==> config.mk <==
export PLATFORM = asap7
export DESIGN_NAME = core_hazard_unit
export DESIGN_NICKNAME = d
export VERILOG_FILES = /design/src/rtl/core_hazard_unit.sv
export SDC_FILE = /design/constraint.sdc
export NUM_CORES = 1
export LEC_CHECK = 0
export BUFFER_PORTS_ARGS = -buffer_cell BUFx3_ASAP7_75t_R
export CORE_MARGIN = 1.2
export CORE_UTILIZATION = 48
export CORNER = TC
export CTS_CLUSTER_SIZE = 25
export DETAILED_ROUTE_END_ITERATION = 10
export PLACE_DENSITY = 0.95
export REMOVE_ABC_BUFFERS = 1
export SETUP_SLACK_MARGIN = 40.0
export SLEW_MARGIN = 25
export SYNTH_ARGS = -nofsm -noshare
export SYNTH_HDL_FRONTEND = slang
export SYNTH_SLANG_ARGS = --single-unit
==> constraint.sdc <==
# times in ps, capacitances in fF
create_clock -name clock -period 460 [get_ports clock]
set_input_delay 69 -clock clock [delete_from_list [all_inputs] [get_ports clock]]
set_output_delay 69 -clock clock [all_outputs]
set_load 1 [all_outputs]
==> src/rtl/core_hazard_unit.sv <==
// Hazard, forwarding and load-use stall controller for the in-order pipeline.
// A shift-register scoreboard of in-flight writes selects operand sources and inserts bubbles.
module core_hazard_unit #(
    parameter int XLEN       = 32,
    parameter int REG_W      = 5,
    parameter int NUM_STAGES = 3,
    parameter int LOAD_READY = 2,
    parameter int CNT_W      = 16,
    localparam int FSEL_W    = $clog2(NUM_STAGES + 1)
) (
    input  logic                       clock,
    input  logic                       reset,
    input  logic                       icache_stall,
    input  logic                       dcache_stall,
    input  logic                       d_valid,
    input  logic                       d_flush,
    input  logic [REG_W-1:0]           d_read_sel1,
    input  logic [REG_W-1:0]           d_read_sel2,
    input  logic                       d_uses1,
    input  logic                       d_uses2,
    input  logic [REG_W-1:0]           d_write_sel,
    input  logic                       d_is_wb,
    input  logic                       d_is_load,
    input  logic [XLEN-1:0]            rf_data1,
    input  logic [XLEN-1:0]            rf_data2,
    input  logic [NUM_STAGES*XLEN-1:0] stage_result,
    output logic [XLEN-1:0]            op1,
    output logic [XLEN-1:0]            op2,
    output logic [FSEL_W-1:0]          fwd_sel1,
    output logic [FSEL_W-1:0]          fwd_sel2,
    output logic                       stall,
    output logic                       advance,
    output logic [CNT_W-1:0]           loaduse_cnt
);

    logic [NUM_STAGES-1:0] sb_valid_r;
    logic [NUM_STAGES-1:0] sb_wb_r;
    logic [NUM_STAGES-1:0] sb_load_r;
    logic [REG_W-1:0]      sb_sel_r [NUM_STAGES];
    logic [CNT_W-1:0]      loaduse_cnt_r;

    logic                  advance_s;
    logic                  stall_s;
    logic [REG_W-1:0]      rsel_s [2];
    logic [1:0]            ruse_s;
    logic [XLEN-1:0]       rf_s [2];
    logic [FSEL_W-1:0]     fsel_s [2];
    logic [XLEN-1:0]       opv_s [2];
    logic [1:0]            haz_s;

    assign rsel_s[0] = d_read_sel1;
    assign rsel_s[1] = d_read_sel2;
    assign ruse_s    = {d_uses2, d_uses1};
    assign rf_s[0]   = rf_data1;
    assign rf_s[1]   = rf_data2;

    // Per-operand youngest-match search; scanning oldest to youngest lets the youngest hit win.
    always_comb begin
        logic              hit_s;
        logic              hit_early_load_s;
        logic [FSEL_W-1:0] hit_fsel_s;
        logic [XLEN-1:0]   hit_res_s;
        for (int k = 0; k < 2; k++) begin
            fsel_s[k]        = '0;
            opv_s[k]         = rf_s[k];
            haz_s[k]         = 1'b0;
            hit_s            = 1'b0;
            hit_early_load_s = 1'b0;
            hit_fsel_s       = '0;
            hit_res_s        = '0;
            for (int i = NUM_STAGES - 1; i >= 0; i--) begin
                if (sb_valid_r[i] && sb_wb_r[i] && (sb_sel_r[i] == rsel_s[k])) begin
                    hit_s            = 1'b1;
                    hit_early_load_s = sb_load_r[i] && (i < LOAD_READY);
                    hit_fsel_s       = FSEL_W'(i + 1);
                    hit_res_s        = stage_result[i*XLEN +: XLEN];
                end else begin
                    hit_s            = hit_s;
                end
            end
            // x0 is hard-wired, so it neither forwards nor creates a hazard.
            if (ruse_s[k] && (rsel_s[k] != '0) && hit_s) begin
                if (hit_early_load_s) begin
                    haz_s[k] = 1'b1;
                end else begin
                    fsel_s[k] = hit_fsel_s;
                    opv_s[k]  = hit_res_s;
                end
            end else begin
                haz_s[k] = 1'b0;
            end
        end
    end

    assign advance_s   = !icache_stall && !dcache_stall;
    assign stall_s     = d_valid && !d_flush && (|haz_s);

    assign advance     = advance_s;
    assign stall       = stall_s;
    assign op1         = opv_s[0];
    assign op2         = opv_s[1];
    assign fwd_sel1    = fsel_s[0];
    assign fwd_sel2    = fsel_s[1];
    assign loaduse_cnt = loaduse_cnt_r;

    // Scoreboard shift and load-use counter; a cache freeze holds everything.
    always_ff @(posedge clock) begin
        if (reset) begin
            sb_valid_r    <= '0;
            sb_wb_r       <= '0;
            sb_load_r     <= '0;
            for (int i = 0; i < NUM_STAGES; i++) begin
                sb_sel_r[i] <= '0;
            end
            loaduse_cnt_r <= '0;
        end else if (advance_s) begin
            for (int i = 1; i < NUM_STAGES; i++) begin
                sb_valid_r[i] <= sb_valid_r[i-1];
                sb_wb_r[i]    <= sb_wb_r[i-1];
                sb_load_r[i]  <= sb_load_r[i-1];
                sb_sel_r[i]   <= sb_sel_r[i-1];
            end
            sb_valid_r[0] <= d_valid && !d_flush && !stall_s;
            sb_wb_r[0]    <= d_is_wb;
            sb_load_r[0]  <= d_is_load;
            sb_sel_r[0]   <= d_write_sel;
            if (stall_s) begin
                loaduse_cnt_r <= loaduse_cnt_r + CNT_W'(1);
            end else begin
                loaduse_cnt_r <= loaduse_cnt_r;
            end
        end else begin
            loaduse_cnt_r <= loaduse_cnt_r;
        end
    end

endmodule
==> asap7_excerpts/config.mk <==
# Some lines of asap7/config.mk
# The design's config.mk overrides what is set with ?=.
export DONT_USE_CELLS          = *x1p*_ASAP7* *xp*_ASAP7*
export DONT_USE_CELLS          += SDF* ICG*
export MIN_ROUTING_LAYER       ?= M2
export MIN_CLK_ROUTING_LAYER   ?= M4
export MAX_ROUTING_LAYER       ?= M7
==> asap7_excerpts/tech.lef <==
# Some lines of asap7/lef/asap7_tech_1x_201209.lef
LAYER M1
  TYPE ROUTING ;
  DIRECTION VERTICAL ;
  PITCH 0.036 ;
  WIDTH 0.018 ;
END M1
LAYER M2
  TYPE ROUTING ;
  DIRECTION HORIZONTAL ;
  WIDTH 0.018 ;
  PITCH 0.045 0.036 ;
END M2
LAYER M3
  TYPE ROUTING ;
  DIRECTION VERTICAL ;
  PITCH 0.036 ;
  WIDTH 0.018 ;
END M3
LAYER M4
  TYPE ROUTING ;
  DIRECTION HORIZONTAL ;
  PITCH 0.048 ;
  WIDTH 0.024 ;
END M4
LAYER M5
  TYPE ROUTING ;
  DIRECTION VERTICAL ;
  PITCH 0.048 ;
  WIDTH 0.024 ;
END M5
LAYER M6
  TYPE ROUTING ;
  DIRECTION HORIZONTAL ;
  PITCH 0.064 ;
  WIDTH 0.032 ;
END M6
LAYER M7
  TYPE ROUTING ;
  DIRECTION VERTICAL ;
  PITCH 0.064 ;
  WIDTH 0.032 ;
  TYPE ROUTING ;
  DIRECTION VERTICAL ;
END M7
# Some lines of asap7/lef/asap7sc7p5t_28_R_1x_220121a.lef
SITE asap7sc7p5t
  CLASS CORE ;
  SIZE 0.054 BY 0.270 ;
END asap7sc7p5t
==> asap7_excerpts/setRC.tcl <==
# Some lines of asap7/setRC.tcl
# Resistance in kohm and capacitance in fF, per um of wire. Final timing uses extracted values instead.
set_layer_rc -layer M2 -resistance 4.62311E-02 -capacitance 1.84542E-01
set_layer_rc -layer M3 -resistance 3.63251E-02 -capacitance 1.53955E-01
set_layer_rc -layer M4 -resistance 2.03083E-02 -capacitance 1.89434E-01
set_layer_rc -layer M5 -resistance 1.93005E-02 -capacitance 1.71593E-01
set_layer_rc -layer M6 -resistance 1.18619E-02 -capacitance 1.76146E-01
set_layer_rc -layer M7 -resistance 1.25311E-02 -capacitance 1.47030E-01
set_wire_rc -signal -resistance 3.23151E-02 -capacitance 1.73323E-01
set_wire_rc -clock -resistance 5.13971E-02 -capacitance 1.44549E-01
==> asap7_excerpts/cells.lib <==
/* An excerpt, not the whole library; the values are those that the flow read. It holds, for a
   selection of cell families, the type with the most total area after synthesis of the first run.
   Some cells of the worst setup path after synthesis of the first run are included. Some of that
   path's arcs have their delay table, in full. Of an arc's conditions, only those that set its
   delay on the path are kept. All files have the units and conditions of the first. Other cells,
   attributes and tables are omitted. */
/* asap7/lib/NLDM/asap7sc7p5t_AO_RVT_TT_nldm_211120.lib.gz */
library (asap7sc7p5t_AO_RVT_TT_nldm_211120) {
  delay_model : table_lookup;
  capacitive_load_unit (1,ff);
  leakage_power_unit : "1pW";
  time_unit : "1ps";
  voltage_unit : "1V";
  nom_temperature : 25;
  nom_voltage : 0.7;
  operating_conditions (PVT_0P7V_25C) {
    process : 1;
    temperature : 25;
    voltage : 0.7;
  }
  lu_table_template (delay_template_7x7_x1) {
    variable_1 : input_net_transition;
    variable_2 : total_output_net_capacitance;
  }
  cell (AO221x1_ASAP7_75t_R) {
    area : 0.1458;
    leakage_power () {
      value : 116.07;
    }
    pin (Y) {
      direction : output;
      function : "(A1 * A2) + (B1 * B2) + (C)";
      max_capacitance : 46.08;
    }
    pin (A1) {
      direction : input;
      capacitance : 0.47191;
      rise_capacitance : 0.464921;
      fall_capacitance : 0.47191;
    }
    pin (A2) {
      direction : input;
      capacitance : 0.437606;
      rise_capacitance : 0.435392;
      fall_capacitance : 0.437606;
    }
    pin (B1) {
      direction : input;
      capacitance : 0.517836;
      rise_capacitance : 0.517645;
      fall_capacitance : 0.517836;
    }
    pin (B2) {
      direction : input;
      capacitance : 0.484954;
      rise_capacitance : 0.484954;
      fall_capacitance : 0.479405;
    }
    pin (C) {
      direction : input;
      capacitance : 0.481658;
      rise_capacitance : 0.475252;
      fall_capacitance : 0.481658;
    }
  }
  cell (AO222x2_ASAP7_75t_R) {
    area : 0.17496;
    pin (Y) {
      direction : output;
      function : "(A1 * A2) + (B1 * B2) + (C1 * C2)";
      max_capacitance : 92.16;
      timing () {
        related_pin : "A2";
        timing_sense : positive_unate;
        timing_type : combinational;
        when : "(A1 * B1 * !B2 * C1 * !C2)";
        cell_fall (delay_template_7x7_x1) {
          index_1 ("5, 10, 20, 40, 80, 160, 320");
          index_2 ("1.44, 2.88, 5.76, 11.52, 23.04, 46.08, 92.16");
          values ( \
            "43.5542, 47.9791, 54.9645, 66.3732, 86.4877, 124.566, 199.664", \
            "44.8763, 49.3274, 56.2701, 67.697, 87.7923, 125.84, 200.963", \
            "47.1198, 51.5539, 58.5441, 69.9569, 90.0709, 128.135, 203.255", \
            "51.2084, 55.6502, 62.6166, 74.081, 94.1799, 132.246, 207.355", \
            "58.4308, 62.9845, 69.9543, 81.4059, 101.541, 139.56, 214.699", \
            "69.1701, 73.9195, 81.3045, 93.1059, 113.451, 151.648, 226.821", \
            "85.1005, 90.2561, 98.1256, 110.434, 131.27, 169.69, 244.923" \
          );
        }
      }
    }
    pin (A1) {
      direction : input;
      capacitance : 0.547959;
      rise_capacitance : 0.540763;
      fall_capacitance : 0.547959;
    }
    pin (A2) {
      direction : input;
      capacitance : 0.514666;
      rise_capacitance : 0.51466;
      fall_capacitance : 0.514666;
    }
    pin (B1) {
      direction : input;
      capacitance : 0.544398;
      rise_capacitance : 0.537763;
      fall_capacitance : 0.544398;
    }
    pin (B2) {
      direction : input;
      capacitance : 0.499046;
      rise_capacitance : 0.499046;
      fall_capacitance : 0.497786;
    }
    pin (C1) {
      direction : input;
      capacitance : 0.589144;
      rise_capacitance : 0.589144;
      fall_capacitance : 0.588244;
    }
    pin (C2) {
      direction : input;
      capacitance : 0.545787;
      rise_capacitance : 0.545787;
      fall_capacitance : 0.538596;
    }
  }
}
/* asap7/lib/NLDM/asap7sc7p5t_INVBUF_RVT_TT_nldm_220122.lib.gz */
library (asap7sc7p5t_INVBUF_RVT_TT_nldm_211120) {
  lu_table_template (delay_template_7x7_x1) {
    variable_1 : input_net_transition;
    variable_2 : total_output_net_capacitance;
  }
  cell (BUFx2_ASAP7_75t_R) {
    area : 0.0729;
    leakage_power () {
      value : 136.426;
    }
    pin (Y) {
      direction : output;
      function : "A";
      max_capacitance : 92.16;
      timing () {
        related_pin : "A";
        timing_sense : positive_unate;
        timing_type : combinational;
        cell_fall (delay_template_7x7_x1) {
          index_1 ("5, 10, 20, 40, 80, 160, 320");
          index_2 ("1.44, 2.88, 5.76, 11.52, 23.04, 46.08, 92.16");
          values ( \
            "18.469, 21.5177, 26.7805, 36.4587, 55.2937, 92.8053, 167.651", \
            "20.1543, 23.2247, 28.4881, 38.1668, 57.0363, 94.5265, 169.396", \
            "23.8343, 26.8191, 32.0155, 41.7962, 60.6564, 98.2173, 173.081", \
            "30.2713, 33.4216, 38.7057, 48.4234, 67.1997, 104.667, 179.54", \
            "39.1506, 42.5447, 48.1008, 57.9234, 76.8625, 114.324, 189.127", \
            "51.4428, 55.2048, 61.1634, 71.2342, 90.1515, 127.804, 202.553", \
            "67.8243, 72.1925, 78.8022, 89.4095, 108.375, 145.638, 220.33" \
          );
        }
      }
    }
    pin (A) {
      direction : input;
      capacitance : 0.534279;
      rise_capacitance : 0.534279;
      fall_capacitance : 0.53423;
    }
  }
}
/* asap7/lib/NLDM/asap7sc7p5t_OA_RVT_TT_nldm_211120.lib.gz */
library (asap7sc7p5t_OA_RVT_TT_nldm_211120) {
  cell (OA211x2_ASAP7_75t_R) {
    area : 0.11664;
    leakage_power () {
      value : 158.446;
    }
    pin (Y) {
      direction : output;
      function : "(A1 * B * C) + (A2 * B * C)";
      max_capacitance : 92.16;
    }
    pin (A1) {
      direction : input;
      capacitance : 0.488092;
      rise_capacitance : 0.483123;
      fall_capacitance : 0.488092;
    }
    pin (A2) {
      direction : input;
      capacitance : 0.516908;
      rise_capacitance : 0.516651;
      fall_capacitance : 0.516908;
    }
    pin (B) {
      direction : input;
      capacitance : 0.393812;
      rise_capacitance : 0.393812;
      fall_capacitance : 0.387549;
    }
    pin (C) {
      direction : input;
      capacitance : 0.404454;
      rise_capacitance : 0.404454;
      fall_capacitance : 0.395856;
    }
  }
}
/* asap7/lib/NLDM/asap7sc7p5t_SEQ_RVT_TT_nldm_220123.lib */
library (asap7sc7p5t_SEQ_RVT_TT_nldm_220123) {
  cell (DFFHQNx1_ASAP7_75t_R) {
    area : 0.2916;
    leakage_power () {
      value : 229.737;
    }
    pin (QN) {
      direction : output;
      function : "IQN";
      max_capacitance : 46.08;
    }
    pin (CLK) {
      direction : input;
      capacitance : 0.474736;
      rise_capacitance : 0.474467;
      fall_capacitance : 0.474736;
    }
    pin (D) {
      direction : input;
      capacitance : 0.558822;
      rise_capacitance : 0.558822;
      fall_capacitance : 0.555706;
    }
    ff (IQN,IQNN) {
      clocked_on : "CLK";
      next_state : "!D";
    }
  }
}
/* asap7/lib/NLDM/asap7sc7p5t_SIMPLE_RVT_TT_nldm_211120.lib.gz */
library (asap7sc7p5t_SIMPLE_RVT_TT_nldm_211120) {
  lu_table_template (delay_template_7x7_x1) {
    variable_1 : input_net_transition;
    variable_2 : total_output_net_capacitance;
  }
  cell (OR5x1_ASAP7_75t_R) {
    area : 0.11664;
    pin (Y) {
      direction : output;
      function : "(A) + (B) + (C) + (D) + (E)";
      max_capacitance : 46.08;
      timing () {
        related_pin : "B";
        timing_sense : positive_unate;
        timing_type : combinational;
        cell_fall (delay_template_7x7_x1) {
          index_1 ("5, 10, 20, 40, 80, 160, 320");
          index_2 ("0.72, 1.44, 2.88, 5.76, 11.52, 23.04, 46.08");
          values ( \
            "40.2912, 44.8073, 52.0783, 63.9474, 84.4972, 122.653, 197.505", \
            "41.3453, 45.8883, 53.1285, 65.0112, 85.5596, 123.711, 198.561", \
            "43.4673, 48.015, 55.2629, 67.1346, 87.6673, 125.863, 200.691", \
            "47.8563, 52.3407, 59.5825, 71.4489, 92.0036, 130.148, 205.004", \
            "55.5851, 60.2643, 67.7799, 79.8665, 100.514, 138.732, 213.563", \
            "67.1004, 71.9537, 79.4567, 91.8224, 112.855, 151.625, 226.544", \
            "84.306, 89.5504, 97.5761, 110.228, 131.456, 170.203, 245.729" \
          );
        }
      }
    }
    pin (A) {
      direction : input;
      capacitance : 0.516661;
      rise_capacitance : 0.516661;
      fall_capacitance : 0.515297;
    }
    pin (B) {
      direction : input;
      capacitance : 0.469667;
      rise_capacitance : 0.458156;
      fall_capacitance : 0.469667;
    }
    pin (C) {
      direction : input;
      capacitance : 0.468006;
      rise_capacitance : 0.456165;
      fall_capacitance : 0.468006;
    }
    pin (D) {
      direction : input;
      capacitance : 0.468636;
      rise_capacitance : 0.457041;
      fall_capacitance : 0.468636;
    }
    pin (E) {
      direction : input;
      capacitance : 0.505944;
      rise_capacitance : 0.493509;
      fall_capacitance : 0.505944;
    }
  }
}
* Cells and area after synthesis of the first run, for the excerpt's cell types
** Cells by type
- DFFHQNx1 :: number 39, total area 11.372 um^2
- OA211x2 :: number 88, total area 10.264 um^2
- AO221x1 :: number 64, total area 9.331 um^2
- BUFx2 :: number 54, total area 3.937 um^2
- OR5x1 :: number 6, total area 0.700 um^2
- AO222x2 :: number 1, total area 0.175 um^2
- types not in the excerpt (28) :: number 279, total area 26.988 um^2
- all cells :: number 531, total area 62.767 um^2

* Worst setup path after synthesis of the first run, arc by arc
OpenSTA, ideal clock, no wires.
** Launch
- Path type :: input port to output port
- Input arrival :: 69.0 ps
** Arcs
- BUFx2 :: arc A->Y, edge in and out fall->fall, input slew 0.0 ps, output load 5.63 fF, cell delay 24.8 ps, output arrival 93.8 ps
- AO222x2 :: arc A2->Y, edge in and out fall->fall, input slew 23.2 ps, output load 1.47 fF, cell delay 47.9 ps, output arrival 141.7 ps
- OR5x1 :: arc B->Y, edge in and out fall->fall, input slew 15.9 ps, output load 3.71 fF, cell delay 57.8 ps, output arrival 199.5 ps
- AND4x1 :: arc D->Y, edge in and out fall->fall, input slew 36.8 ps, output load 1.13 fF, cell delay 28.0 ps, output arrival 227.5 ps
- AOI21x1 :: arc B->Y, edge in and out fall->rise, input slew 11.8 ps, output load 2.52 fF, cell delay 19.6 ps, output arrival 247.1 ps
- OA211x2 :: arc B->Y, edge in and out rise->rise, input slew 32.3 ps, output load 2.79 fF, cell delay 37.3 ps, output arrival 284.4 ps
- BUFx2 :: arc A->Y, edge in and out rise->rise, input slew 20.7 ps, output load 4.10 fF, cell delay 28.3 ps, output arrival 312.7 ps
- OA211x2 :: arc B->Y, edge in and out rise->rise, input slew 22.0 ps, output load 0.56 fF, cell delay 28.5 ps, output arrival 341.2 ps
- AO21x1 :: arc B->Y, edge in and out rise->rise, input slew 10.6 ps, output load 1.00 fF, cell delay 16.9 ps, output arrival 358.1 ps
** At the end point
- Data arrival time :: 358.1 ps
- Required time :: 391.0 ps
- Slack :: 32.9 ps

==> flow_summary.yaml, run 1 <==
run_status:
  status: "complete, but fails checks"
  violations: "negative setup slack"
sta:
  hold_viol: 0
  period_needed_ps: 486
  hold_ws_ps: 38.4
  fin_setup_tns_ps: -1224
  worst_slack_ps: -25.8
  rsz0062_at_grt: "yes"
  period_share_pct: 106
  setup_violations: 65
  skew_ps: 2.70
  fmax_ghz: 2.06
  relSlewSlack_pct: 52.7
  worst_pin_slew_ps: 151
  drv_slew: 0
hold_path:
  worstHoldPathCells: 2
  min_path_type: "primary input to flip-flop"
grt:
  track_usage_pct: 13.8
  grt_pass1_wl_um: 3460
  grt_overflow: 0
  grt_pass1_vias: 6637
  grt_max_degree: 35
worst_setup_path:
  path_class: "flip-flop to output pin"
  crit_end: "op1[27]"
  crit_family: "compound AO/OA/AOI/OAI gates"
  cp_data_arrival_time_ps: 417
  crit_buf_inv: 2
  cpPeakStageDelay_ps: 61
  crit_start: "sb_sel_r[0][4]$_SDFFCE_PN0P_"
  cp.depth: 9
  crit_fanout: 14
  worstSetupEndpointType: "output pin"
  worstPathCellList: "XNOR2x2, OR4x1, OR3x1, OA21x2, OA211x2, BUFx6f, OA211x2, AO21x1, BUFx3"
  worst_ep_required_time_ps: 391
  r2r-end: "loaduse_cnt[0]$_SDFFE_PP0P_"
  slowest_stage: "DFFHQNx1"
  critPathLaunchType: "flip-flop"
  rr_worst_depth: 10
  crit_top_cell: "OA211x2"
  reg2reg_setup_slack_ps: 48
  r2r_start: "sb_sel_r[0][0]$_SDFFCE_PN0P_"
floorplan:
  initial_utilization_pct: 50.0
  design.portCount: 271
  die_w_um: 13.8
  core_area_um2: 126
  die_area_um2: 191
  fp.dieH_um: 13.8
  rows: 41
route:
  final_antenna_net_count: 0
  wl_m4_um: 357
  wl_m3_um: 1100
  wl_m2_um: 733
  drt-pass1-iter-count: 4
  drtIter0Drc: 185
  drc: 0
  routed_wl_um: 2360
  vias_per_cell: 8.29
  avgRoutedWirePerCell_um: 2.69
  vias: 7296
clock_tree:
  cts_tree: "done"
  cts_buffers: 5
  cts_root_buf: "BUFx4"
  clkSinkCount: 39
  htree_levels: 2
  clk_pin_slew_worst_paths_ps: 22
  clk_latency_ps: 57
  clockBufferDepth: 2
final_layout:
  fin_nets: 982
  fill_cells: 578
  regArea_um2: 11.4
  multi_input_area_um2: 45.9
  n_antenna_cell: 0
  area_growth_pct: 44.0
  layout-drive-gt1-share_pct: 58.4
  final_util_pct: 72.0
logic_synthesis:
  synth_top_area_cell: "DFFHQNx1"
  seq_area_frac_synth_pct: 18.1
  yosysMostFrequentCell: "OA211x2"
  postSynth.asyncResetShare_pct: 0
  synth_seq_cells: 39
  yosys-top-cells-count: "OA211x2 (88), AO21x1 (65), AO221x1 (64), BUFx2 (54), NAND2x1 (42)"
  synth_cells: 531
  yosys-top-cells-area: "DFFHQNx1 (18%), OA211x2 (16%), AO221x1 (15%)"
  synth_top_flop_cell: "DFFHQNx1"
  synth_top_area_share_pct: 18.1
  synth_area_um2: 62.8
  synth_warnings: 1
  syn_area_per_cell_um2: 0.118
  ys_types: 34
power:
  leakage_nw: 95.0
  power_frac_seq_pct: 39.8
  swShare_pct: 26.8
  total_power_uw: 273
  p_int_uw: 200
  ir_worst_vdd_mv: 1.91
  p_switching_uw: 73.3
  combPwrFrac_pct: 37.4
  powerDensity_nw_per_um2: 3030
  clkPwrFrac_pct: 22.9
run:
  cap_viol_max_count: 0
placed_design:
  port_buffers: 270
  hpwl_um: 1770
  gp_congestion: 0.585
==> power by group through the flow <==
stage               Sequential (mW)  Clock [mW]  Combinational (mW)
floorplan                     0.113           0              0.0351
global placement              0.113           0              0.0955
detailed placement            0.113           0              0.0972
CTS                           0.109      0.0627              0.0997
global route                  0.109      0.0655               0.105
finish                        0.109      0.0625               0.102
==> cell type report <==
| cell class | instances | area share (%) |
|---|---|---|
| repair buffers | 316 | 31.6 |
| inverters | 30 | 1.45 |
| well taps | 82 | 2.65 |
| clock buffers | 8 | 0.904 |
| multi-input cells | 405 | 50.8 |
| flip-flops and latches | 39 | 12.6 |
==> sequential cells by signal, indices dropped and copies added, names as in the netlist <==
| register | flops |
|---|---|
| sb_wb_r | 3 |
| sb_sel_r | 15 |
| sb_valid_r | 3 |
| sb_load_r | 2 |
| loaduse_cnt | 16 |
==> timing repair <==
item	4_1_cts	5_1_grt
pin swaps	11	3
hold buffers	0	0
setup buffers	13	7
gates cloned	1	2
gates resized for setup	13	10
setup endpoints to repair	67	69
==> kinds of logic (layout without fill, tap and decap cells) <==
group | Yosys count | count (layout) | share of synthesized area [%]
compound gates | 251 | 251 | 47.1
buf+inv | 87 | 354 | 8.92
flops | 39 | 39 | 18.1
xor+xnor | 26 | 26 | 6.64
simple gates | 128 | 128 | 19.2
==> how the worst min path moves through the flow <==
stage | end | slack, ps | start
after detailed placement | loaduse_cnt[13]$_SDFFE_PP0P_ | 66 | loaduse_cnt[13]$_SDFFE_PP0P_
after global placement | loaduse_cnt[13]$_SDFFE_PP0P_ | 65 | loaduse_cnt[13]$_SDFFE_PP0P_
after floorplan | loaduse_cnt[13]$_SDFFE_PP0P_ | 62 | loaduse_cnt[13]$_SDFFE_PP0P_
final | sb_sel_r[0][3]$_SDFFCE_PN0P_ | 38 | d_write_sel[3]
after CTS | sb_sel_r[0][3]$_SDFFCE_PN0P_ | 38 | d_write_sel[3]
after global routing | sb_sel_r[0][3]$_SDFFCE_PN0P_ | 37 | d_write_sel[3]
==> per-stage QoR <==
step / worst slack (ps) / area, um^2 / instances
6_report: -25.8 / 90.4 / 880
5_1_grt: -33.5 / 90.4 / 880
4_1_cts: -16.2 / 89.3 / 871
3_5_place_dp: 4.06 / 86.7 / 849
3_3_place_gp: 9.20 / 86.7 / 849
2_1_floorplan: -23.9 / 58.5 / 474
==> cells in the final DEF (no fill, tap or decap), drive strengths merged <==
cell / netlist / final
BUF: 57 / 324
OA211: 88 / 88
AO21: 65 / 65
AO221: 64 / 64
NAND2: 42 / 42
DFFHQN: 39 / 39
INV: 30 / 30
NOR2: 21 / 21
OR4: 19 / 19
XOR2: 16 / 16
OAI21: 14 / 14
XNOR2: 10 / 10
OR3: 10 / 10
OR2: 9 / 9
AND4: 6 / 6
OA21: 6 / 6
OR5: 6 / 6
AND3: 6 / 6
AND2: 5 / 5
AOI21: 3 / 3
OAI22: 3 / 3
NOR3: 3 / 3
AO22: 2 / 2
OA22: 2 / 2
NAND3: 1 / 1
AO222: 1 / 1
AO211: 1 / 1
AOI211: 1 / 1
AO32: 1 / 1
==> metal layers <==
metal / track usage [%] / vias up / part of all wire [%]
M2: 29.0 / 3708 / 31
M6: 0 / 0 / 0
M1: - / 2606 / -
M7: 0 / - / 0
M5: 6.50 / 0 / 7.3
M3: 27.6 / 825 / 47
M4: 3.96 / 157 / 15
==> worst reg2reg max path, delay by kind of cell, from the launching register on <==
family / cells / stage delay (ps)
xor gates and xnor gates: 1 / 55
and+or+nand+nor: 3 / 90
AOI/OAI and AO/OA: 3 / 128
DFF: 1 / 60
buffers and inverters: 3 / 68
Note: power is estimated with default switching activity, not from simulation.
==> inputs of run 2 (changes only) <==
--- a/config.mk
+++ b/config.mk
@@ -7,7 +7,7 @@
 export LEC_CHECK = 0
 export BUFFER_PORTS_ARGS = -buffer_cell BUFx3_ASAP7_75t_R
 export CORE_MARGIN = 1.2
-export CORE_UTILIZATION = 48
+export CORE_UTILIZATION = 51
 export CORNER = TC
 export CTS_CLUSTER_SIZE = 25
 export DETAILED_ROUTE_END_ITERATION = 10
==> constraint.sdc (replaced) <==
# times in ps, capacitances in fF
create_clock -name clock -period 562 [get_ports clock]
set_input_delay 84.3 -clock clock [delete_from_list [all_inputs] [get_ports clock]]
set_output_delay 84.3 -clock clock [all_outputs]
set_load 1 [all_outputs]
==> flow_summary.yaml, run 2 (synthesized netlist as in run 1, its figures left out) <==
run_status:
  status: "finished clean"
clock_tree:
  clk_latency_ps: 58
  clk_pin_slew_worst_paths_ps: 25
  cts_buffers: 5
  cts_tree: "done"
  postCtsHoldBufs: 0
  clockBufferDepth: 2
  htree_levels: 2
  cts_root_buf: "BUFx4"
  clkSinkCount: 39
grt:
  grt_pass1_wl_um: 3390
  grt_overflow: 0
  track_usage_pct: 14.5
  grt_max_degree: 34
  grt_pass1_vias: 6605
sta:
  setup_violations: 0
  worst_slack_ps: 41.5
  period_share_pct: 92.6
  relSlewSlack_pct: 55.0
  drv_slew: 0
  hold_viol: 0
  fmax_ghz: 1.92
  period_needed_ps: 520
  skew_ps: 3.66
  worst_pin_slew_ps: 144
  rsz0062_at_grt: "yes"
  fin_setup_tns_ps: 0
route:
  wl_m4_um: 408
  drtIter0Drc: 193
  avgRoutedWirePerCell_um: 2.83
  wl_m3_um: 1160
  routed_wl_um: 2470
  drc: 0
  wl_m2_um: 731
  vias: 7420
  final_antenna_net_count: 0
  drt-pass1-iter-count: 4
  vias_per_cell: 8.49
worst_setup_path:
  reg2reg_setup_slack_ps: 131
  critPathLaunchType: "flip-flop"
  slowest_stage: "DFFHQNx2"
  path_class: "flip-flop to output pin"
  r2r_start: "sb_sel_r[0][2]$_SDFFCE_PN0P_"
  worst_ep_required_time_ps: 478
  crit_fanout: 8
  cpPeakStageDelay_ps: 76
  worstSetupEndpointType: "output pin"
  crit_buf_inv: 1
  worstPathCellList: "XNOR2x2, OR4x1, OR3x1, OA21x2, OA211x2, OA211x2, AO21x1, BUFx3"
  cp_data_arrival_time_ps: 436
  crit_family: "compound AO/OA/AOI/OAI gates"
  r2r-end: "loaduse_cnt[13]$_SDFFE_PP0P_"
  crit_top_cell: "OA211x2"
  rr_worst_depth: 8
final_layout:
  area_growth_pct: 43.2
  multi_input_area_um2: 47.0
  n_antenna_cell: 0
  regArea_um2: 11.4
  fin_nets: 978
  largest_reg_flops: 16
  fill_cells: 538
  layout_commonest_cell: "BUFx3"
  layout-drive-gt1-share_pct: 59.1
  final_cell_mix: "BUFx3 (299), OA211x2 (96), AO21x1 (65)"
floorplan:
  rows: 40
  design.portCount: 271
  die_w_um: 13.5
  fp.dieH_um: 13.5
  core_area_um2: 119
  initial_utilization_pct: 52.8
  die_area_um2: 182
hold_path:
  whs_endpoint: "sb_sel_r[0][4]$_SDFFCE_PN0P_"
  min_path_type: "primary input to flip-flop"
  worstHoldPathCells: 2
  worstHoldStart: "d_write_sel[4]"
power:
  leakage_nw: 92.4
  ir_worst_vdd_mv: 1.65
  powerDensity_nw_per_um2: 2560
placed_design:
  gp_congestion: 0.570
  hpwl_um: 1750
  place_ws_ps: 44.9
  port_buffers: 270
run:
  cap_viol_max_count: 0
[run 2: area by class of cell]
type                    instances  share of cell area, %
well taps                      80                   2.60
clock inverters                 1                 0.0811
flip-flops and latches         39                   12.7
multi-input cells             413                   52.3
clock buffers                   7                  0.925
repair buffers                304                   29.9
inverters                      30                   1.46
[run 2: how the worst max path moves through the flow]
stage                         end  slack (ps)                         start  cells past startpoint
final                     op1[11]          42  sb_sel_r[0][2]$_SDFFCE_PN0P_                      8
after global routing      op1[17]          36  sb_sel_r[0][2]$_SDFFCE_PN0P_                      8
after CTS                 op2[10]          37  sb_sel_r[0][4]$_SDFFCE_PN0P_                      9
after detailed placement  op2[10]          45                d_read_sel2[1]                      9
after global placement    op2[30]          53                d_read_sel2[1]                      9
after floorplan            op2[0]          62                d_read_sel2[2]                      7
[run 2: power by group]
| group | internal, mW | leakage [nW] | switching, mW |
|---|---|---|---|
| Combinational | 0.0540 | 82.4 | 0.0296 |
| Clock | 0.0275 | 1.12 | 0.0291 |
| Sequential | 0.0855 | 8.88 | 0.00422 |
| Total | 0.167 | 92.4 | 0.0629 |
[run 2: worst reg2reg max path: stages, from the launching register on]
cell	delay, ps
DFFHQNx2	80
AO222x2	55
OR5x1	49
AND4x1	26
AOI21x1	30
BUFx3	31
OA22x2	71
NOR2x1	53
AOI211x1	23
[run 2: per-layer routing]
layer  up-vias  share of wire (%)  GRT usage (%)
M7           -                  0              0
M5           2                7.2           7.27
M6           0                  0              0
M2        3829                 30           30.9
M3         824                 47           28.4
M4         143                 16           4.22
M1        2622                  -              -
[run 2: through the flow]
| step | area [um^2] | std cells | power, mW | util (%) | hold WS (ps) |
|---|---|---|---|---|---|
| 2_1_floorplan | 58.5 | 474 | 0.121 | - | 61.7 |
| 5_1_grt | 89.9 | 874 | 0.234 | 75.6 | 50.4 |
| 6_report | 89.9 | 874 | 0.230 | 75.6 | 52.7 |
| 3_3_place_gp | 85.5 | 835 | 0.170 | 71.9 | 65.2 |
| 4_1_cts | 87.4 | 850 | 0.225 | 73.4 | 52.3 |
| 3_5_place_dp | 85.5 | 835 | 0.171 | 71.9 | 68.9 |
[run 2: repair_timing]
| item | CTS | global route |
|---|---|---|
| setup buffers | 3 | 19 |
| gates cloned | 4 | 5 |
| resized for setup | 5 | 10 |
| setup endpoints to repair | 64 | 64 |
| pin swaps | 3 | 10 |
